==> config.mk <==
export PLATFORM = ihp-sg13g2
export DESIGN_NAME = circuito
export DESIGN_NICKNAME = d
export VERILOG_FILES = /design/src/rtl/circuito.sv
export SDC_FILE = /design/constraint.sdc
export NUM_CORES = 1
export LEC_CHECK = 0
export ABC_AREA = 1
export ABC_CLOCK_PERIOD_IN_PS = 930
export BUFFER_PORTS_ARGS = -buffer_cell sg13g2_buf_4
export CAP_MARGIN = 20
export CORE_AREA = 24 24 87 90
export CTS_BUF_LIST = sg13g2_buf_8
export CTS_CLUSTER_DIAMETER = 60
export DETAILED_ROUTE_END_ITERATION = 10
export DIE_AREA = 0 0 111 114
export SLEW_MARGIN = 20
export SYNTH_ARGS = -nofsm -noshare
export SYNTH_HDL_FRONTEND = slang
export SYNTH_SLANG_ARGS = --single-unit
export TNS_END_PERCENT = 100
==> constraint.sdc <==
create_clock -name clk -period 0.93 [get_ports clk]
set_clock_uncertainty 0.15 [all_clocks]
set_input_delay 0.186 -clock clk [delete_from_list [all_inputs] [get_ports clk]]
set_output_delay 0.186 -clock clk [all_outputs]
set_load 0.02 [all_outputs]
==> src/rtl/circuito.sv <==
// Clocked 5-bit code to 7-segment decoder: 2-flop input sync, registered glyph.
// Ports: clk, rst_n, segments a..g (1 = lit), code bits b1(MSB)..b5(LSB).
module circuito (
  input  logic clk,
  input  logic rst_n,
  output logic a,
  output logic b,
  output logic c,
  output logic d,
  output logic e,
  output logic f,
  output logic g,
  input  logic b5,
  input  logic b4,
  input  logic b3,
  input  logic b2,
  input  logic b1
);

  logic [4:0] code_w;
  logic [4:0] sync1_q;
  logic [4:0] sync2_q;
  logic [6:0] seg_d;
  logic [6:0] seg_q;

  assign code_w = {b1, b2, b3, b4, b5};

  // Codes 16..31 collapse to a single dash so every code is defined.
  always_comb begin
    seg_d = 7'b0000001;
    if (!sync2_q[4]) begin
      case (sync2_q[3:0])
        4'h0:    seg_d = 7'b1111110;
        4'h1:    seg_d = 7'b0110000;
        4'h2:    seg_d = 7'b1101101;
        4'h3:    seg_d = 7'b1111001;
        4'h4:    seg_d = 7'b0110011;
        4'h5:    seg_d = 7'b1011011;
        4'h6:    seg_d = 7'b1011111;
        4'h7:    seg_d = 7'b1110000;
        4'h8:    seg_d = 7'b1111111;
        4'h9:    seg_d = 7'b1111011;
        4'hA:    seg_d = 7'b1110111;
        4'hB:    seg_d = 7'b0011111;
        4'hC:    seg_d = 7'b1001110;
        4'hD:    seg_d = 7'b0111101;
        4'hE:    seg_d = 7'b1001111;
        default: seg_d = 7'b1000111;
      endcase
    end
  end

  always_ff @(posedge clk or negedge rst_n) begin
    if (!rst_n) begin
      sync1_q <= '0;
      sync2_q <= '0;
      seg_q   <= '0;
    end else begin
      sync1_q <= code_w;
      sync2_q <= sync1_q;
      seg_q   <= seg_d;
    end
  end

  assign {a, b, c, d, e, f, g} = seg_q;

endmodule

==> summary.txt, run 1 <==
Drt
  – DRT Pass-1 Iters: 3
  – Post-route ant nets: 0
  – Via count: 467
  – Post-Route WL: about 1800 um
  – WL per Instance: slightly below 20 um
  – DRC viols: 0
  – Starting DRC count in detailed routing: 50
  – Vias per cell: just over 5

Worst setup path
  – Critical path's largest stage delay: 0.21 ns
  – WP buf/inv: 1
  – Critical Path Most Common Cell: nor2_1
  – CP required: 0.80 ns
  – Worst path slowest cell: dfrbpq_1
  – Cell family with most CP delay: simple AND/OR/NAND/NOR gates
  – Setup crit end: seg_q[3]
  – Setup crit start: sync2_q[3]
  – Critical path class: reg2reg
  – WP depth: 5
  – Reg2Reg Launch Point: sync2_q[3]
  – R2R setup slack: 0.12 ns
  – R2R cell count: 5
  – Worst setup EP type: register
  – Worst Path Arrival: ~0.7 ns
  – Worst setup SP type: register
  – Crit path cell chain: inv_2 > nor2_1 > nand3_1 > nand2_1 > nor2_1
  – Reg2Reg Capture Point: seg_q[3]
  – Max FO, Critical Path: 8

Global routing
  – Congestion Overflow GR: 0
  – Wire length of the first global-routing pass: 3100 um
  – Largest net degree at the start of global routing: 9
  – Initial antenna violation count: 0
  – Tot GR Track Use: 2.46%
  – Vias in the first global route: 525

Die
  – Site Rows: 16
  – Die height: 114 um
  – Die Span X: 111 um
  – # Taps: 0
  – Die Area: approximately 13000 sq um
  – Boundary Pins: 14
  – Core footprint: ~3800 sq um
  – Starting Density: between 30% and 40%

Logic synthesis
  – Post-synthesis cell type count: 13
  – Syn. warnings: 1
  – Syn Area/Cell: 19.2 sq um
  – Synth Register Bits: 17
  – Mapped Area: 1230 sq um
  – Syn Nets: 71
  – Gate Count Post-Synth: 64
  – Post-synthesis sequential area ratio: between 60% and 70%

Clocking
  – CTS buffer count: 5
  – H-tree depth: 2
  – Latest clock arrival within the worst-skew pair: 0.14 ns
  – Worst-path clk slew: 0.02 ns
  – CTS tree: built
  – Setup Buffers After CTS: 0
  – Clock buffer depth: 2
  – Root buf cell: buf_8
  – Clock Sinks: 17

Timing
  – Final setup fails: 0
  – Fin Setup TNS: 0 ns
  – Final hold violation count: 0
  – RSZ-0062 raised after global routing: no
  – Fin. max-slew vios: 0
  – Worst-Margin Slew: between 0.1 and 0.15 ns
  – Pins over their fanout limit: 0
  – Relative slew slack: 95.6%
  – Tmin final: 0.813 ns
  – Period utilisation layout: roughly 90%
  – F_max: 1230 MHz

Power and ir drop
  – Total power: 1760 uW
  – Pwr/cell area: 1060 nW/um^2
  – P_leak: around 0.15 uW
  – VDD IR max: 5540 uV

Place
  – Placed cell area: 1430 sq um
  – Port bufs: 13
  – Routability cong.: a little under 0.5

Min path
  – Hold crit path type: reg2reg
  – Depth of the worst hold-timing path: 0

Layout
  – Design area: about 1700 sq um
  – Final Util: 43.6%
  – Area growth, synth to finish: 35.1%
  – Share of cells above drive strength 1: 32.6%
  – Nets: 98
  – Fillers: about 220
  – ANT cells: 0

Run
  – Max-cap viol count: 0

Status
  – Status: finished clean
## registers in the layout, indices dropped and copies added, names as in the netlist
| name | count |
|---|---|
| sync2_q | 5 |
| sync1_q | 5 |
| seg_q | 7 |
## cell usage after synthesis (all sizes together)
library cell / count / area, sq um
dfrbpq: 17 / 833
a21oi: 4 / 36.3
nand2: 19 / 149
nor2: 5 / 36.3
nand3: 6 / 54.4
inv: 6 / 47.2
nor3: 1 / 16.3
nor2b: 3 / 27.2
o21ai: 2 / 18.1
nand2b: 1 / 9.07
## worst register-to-register path, stage by stage, from the launching register on
cell,delay [ns]
dfrbpq_1,0.21
inv_2,0.09
nor2_1,0.10
nand3_1,0.08
nand2_1,0.04
nor2_1,0.03
## cell type report
class,count,area [sq um],share of cell area (%)
repair buffers,20,287,17.3
multi-input cells,41,347,20.9
flip-flops and latches,17,838,50.6
clock inverters,3,16.3,0.986
inverters,6,50.8,3.07
clock buffers,5,118,7.12
## repair_timing
action / in CTS / in global routing
endpoints found under the hold margin: 5 / 0
gates resized for setup: 0 / 4
endpoints found under the setup margin: 0 / 2
hold buffers: 5 / 0
## routing by layer
metal	routed length [um]	track usage [%]	part of all wire [%]
Metal2	951	6.52	53
Metal3	777	3.69	44
Metal4	46	0	2.6
Metal5	6	0	0.34
## cells by family after synthesis
family                 after synthesis  share of synthesized area, %
AOI/OAI and AO/OA                    6                          4.44
and+or+nand+nor                     35                          23.8
DFF                                 17                          67.9
buffers and inverters                6                          3.85
## through the flow
stage	worst slack (ns)	std cells	hold slack, ns
4_1_cts	0.0546	92	0.0435
5_1_grt	0.000569	92	0.0443
6_report	0.117	92	0.0418
3_5_place_dp	0.0648	79	0.0366
3_3_place_gp	0.0830	79	0.0342
2_1_floorplan	0.136	64	0.0336
## power breakdown
| group | internal (uW) | total, uW | switching, uW |
|---|---|---|---|
| registers | 1020 | 1030 | 16.0 |
| clock network | 405 | 602 | 197 |
| logic | 64.7 | 124 | 58.8 |
| total | 1490 | 1760 | 272 |
## worst min-delay path by stage
stage	startpoint	to
finish	sync1_q[1]	sync2_q[1]
global route	sync1_q[1]	sync2_q[1]
CTS	sync1_q[1]	sync2_q[1]
detailed placement	sync1_q[1]	sync2_q[1]
global placement	sync1_q[0]	sync2_q[0]
floorplan	sync1_q[0]	sync2_q[0]
## placed cells by master (no fill, tap or decap)
cell type / count
nor2b_1: 3
buf_2: 1
buf_4: 13
buf_1: 1
nand3_1: 6
nand2_2: 3
a21oi_1: 4
nand2_1: 16
nor3_2: 1
dlygate4sd3_1: 5
o21ai_1: 2
nand2b_1: 1
inv_4: 3
inv_2: 1
inv_1: 5
nor2_1: 5
dfrbpq_1: 14
buf_8: 5
dfrbpq_2: 3
Power figures use the tool's default switching activity.
==> run 2, diff against run 1 <==
Settings changed: ABC_AREA 1 to unset.
==> run 2 against run 1 <==
  * Sequential power about the same
  * Largest power group unchanged
  * Non-clock buffer count increased by 6
  * Global-route usage down 0.099 points
  * Sequential share of layout area down 0.33 points
==> summary.txt, run 2 <==
Global routing
  – Grt peak-use layer: Metal2
  – Tot GR Track Use: 2.36%
  – Congestion Overflow GR: 0
  – Largest net degree at the start of global routing: 9
  – Wire length of the first global-routing pass: 3050 um
  – Initial antenna violation count: 0
  – GR Util Metal3: 3.78%
  – Vias in the first global route: 486
  – Metal2 Usage GRT: 5.94%
  – Metal4 Track Usage GR: 0%

Die
  – Site Rows: 16
  – Core footprint: roughly 3800 sq um
  – Boundary Pins: 14
  – Die height: 114 um
  – Die Span X: approximately 110 um
  – Die Area: roughly 13000 sq um
  – # Taps: 0
  – Starting Density: 33.9%

Logic synthesis
  – Synth top area share: 64.6%
  – Dominant cell type by area after synthesis: dfrbpq_1
  – Syn Area/Cell: 23.0 sq um
  – Most common cell in the synthesized netlist: dfrbpq_1
  – Syn. warnings: 1
  – Gate Count Post-Synth: 56
  – Mapped Area: approximately 1300 sq um
  – Commonest cells in the netlist: dfrbpq_1 (17), nand2b_1 (5), o21ai_1 (5)
  – Syn Nets: 63
  – Synth top area cells: dfrbpq_1 (65%), buf_16 (7.0%), nand2b_1 (3.5%)
  – Post-synthesis cell type count: 18
  – Top FF cell, synth: dfrbpq_1
  – Post-synthesis sequential area ratio: ~65%
  – Synth Register Bits: 17

Place
  – Total placed cells including tap cells: 73
  – Post-DP HPWL: 1380 um
  – Routability cong.: 0.504
  – Port bufs: 13
  – Placed cell area: approximately 1400 sq um

Power and ir drop
  – Logic pwr share: under 10%
  – Cell-internal power: between 1000 and 1500 uW
  – Clock power share: between 30% and 40%
  – NetSw: approximately 270 uW
  – Pwr/cell area: approximately 1100 nW/um^2
  – Sw frac: 15.1%
  – VDD IR max: 4670 uV
  – Sequential share of power: 58.7%
  – P_leak: between 0.1 and 0.15 uW

Timing
  – Final setup fails: 0
  – F_max: 1130 MHz
  – Pins over their fanout limit: 0
  – Smallest hold slack: between 0.03 and 0.04 ns
  – Worst-Margin Slew: 0.134 ns
  – Relative slew slack: a little over nine tenths
  – Tmin final: 0.886 ns
  – Final hold violation count: 0
  – Period utilisation layout: 95.2%
  – RSZ-0062 raised after global routing: yes
  – Fin. max-slew vios: 0

Worst setup path
  – R2R cell count: 4
  – Setup crit start: sync2_q[0]
  – Worst setup SP type: register
  – CP required: ~0.80 ns
  – R2R setup slack: 0.04 ns
  – Worst setup EP type: register
  – Max FO, Critical Path: 8
  – Reg2Reg Launch Point: sync2_q[0]
  – Critical path class: reg2reg
  – Reg2Reg Capture Point: seg_q[6]
  – Worst Path Arrival: 0.75 ns

Layout
  – ANT cells: 0
  – Share of cells above drive strength 1: 33.3%
  – Biggest regs: seg_q: 7 flops, sync1_q: 5 flops, sync2_q: 5 flops
  – Top reg by flops: seg_q
  – Nets: 93
  – Area growth, synth to finish: 29.5%
  – Layout Cells excl Fill: 87
  – Design area: 1670 sq um
  – Commonest non-fill, non-tap cells in the layout: buf_4 (13), dfrbpq_1 (13), inv_1 (6)
  – Largest register FFs: 7

Clocking
  – H-tree depth: 2
  – CTS tree: built
  – CTS buffer count: 5
  – Clock buffer depth: 2
  – Worst-path clk slew: about 0.030 ns
  – Clock Sinks: 17
  – Latest clock arrival within the worst-skew pair: 0.14 ns
  – Root buf cell: buf_8

Drt
  – Via count: 471
  – Starting DRC count in detailed routing: between 70 and 80
  – DRC viols: 0
  – Vias per cell: 5.41
  – WL per Instance: 21.0 um
  – Post-route ant nets: 0
  – Post-Route WL: about 1800 um
  – DRT Pass-1 Iters: 4

Min path
  – Hold crit path type: reg2reg
  – Depth of the worst hold-timing path: 0
  – Worst hold start: sync1_q[3]
  – Worst hold endpoint: sync2_q[3]

Run
  – Max-cap viol count: 0

Status
  – Status: finished clean
==> run 2: routing by layer <==
metal | up-vias | routed length (um)
Metal1 | 267 | -
Metal2 | 199 | 957
Metal3 | 5 | 847
Metal4 | 0 | 18
Metal5 | - | 0
==> run 2: metrics by stage <==
stage	TNS [ns]	setup slack, ns	utilization (%)	power, uW
2_1_floorplan	0	0.0654	-	1100
3_3_place_gp	0	0.0307	37.4	1140
3_5_place_dp	-0.00936	-0.00936	37.4	1150
4_1_cts	0	0.0288	43.1	1770
5_1_grt	-0.00441	-0.00441	43.9	1820
6_report	0	0.0445	43.9	1760
==> run 2: power by group through the flow <==
stage / combinational [uW] / clock (uW) / sequential (uW)
6_report: 127 / 600 / 1030
3_5_place_dp: 112 / 0 / 1040
2_1_floorplan: 60.8 / 0 / 1040
5_1_grt: 140 / 643 / 1040
4_1_cts: 126 / 616 / 1030
3_3_place_gp: 110 / 0 / 1030
==> run 2: cell families after synthesis <==
family / after synthesis / share of synthesized area (%)
compound gates: 12 / 9.99
buf+inv: 6 / 10.1
flops: 17 / 64.6
mux: 1 / 1.41
simple gates: 20 / 13.9
==> run 2: how the worst max path moves through the flow <==
stage	cells after the start	end
2_1_floorplan	3	seg_q[3]
6_report	4	seg_q[6]
4_1_cts	4	seg_q[0]
3_3_place_gp	4	seg_q[0]
3_5_place_dp	4	seg_q[0]
5_1_grt	3	seg_q[3]
==> run 2: layout make-up <==
type                            instances  area [sq um]
Clock inverter                          3          16.3
Sequential cell                        17           840
Fill cell                             225          2130
Inverter                                3          16.3
Clock buffer                            5           118
Multi-Input combinational cell         33           345
Timing Repair Buffer                   26           336
==> run 2: repair_timing <==
item                       CTS  global route
pin swaps                    0             2
hold endpoints to repair     5             0
setup endpoints to repair    1             5
resized for setup            1             6
setup buffers                0             1
hold buffers                 5             0
==> run 2: worst max-delay path: stages (launching register included) <==
cell      delay, ns
dfrbpq_2       0.22
buf_1          0.11
nand2_1        0.09
nor3_1         0.13
nor4_2         0.07
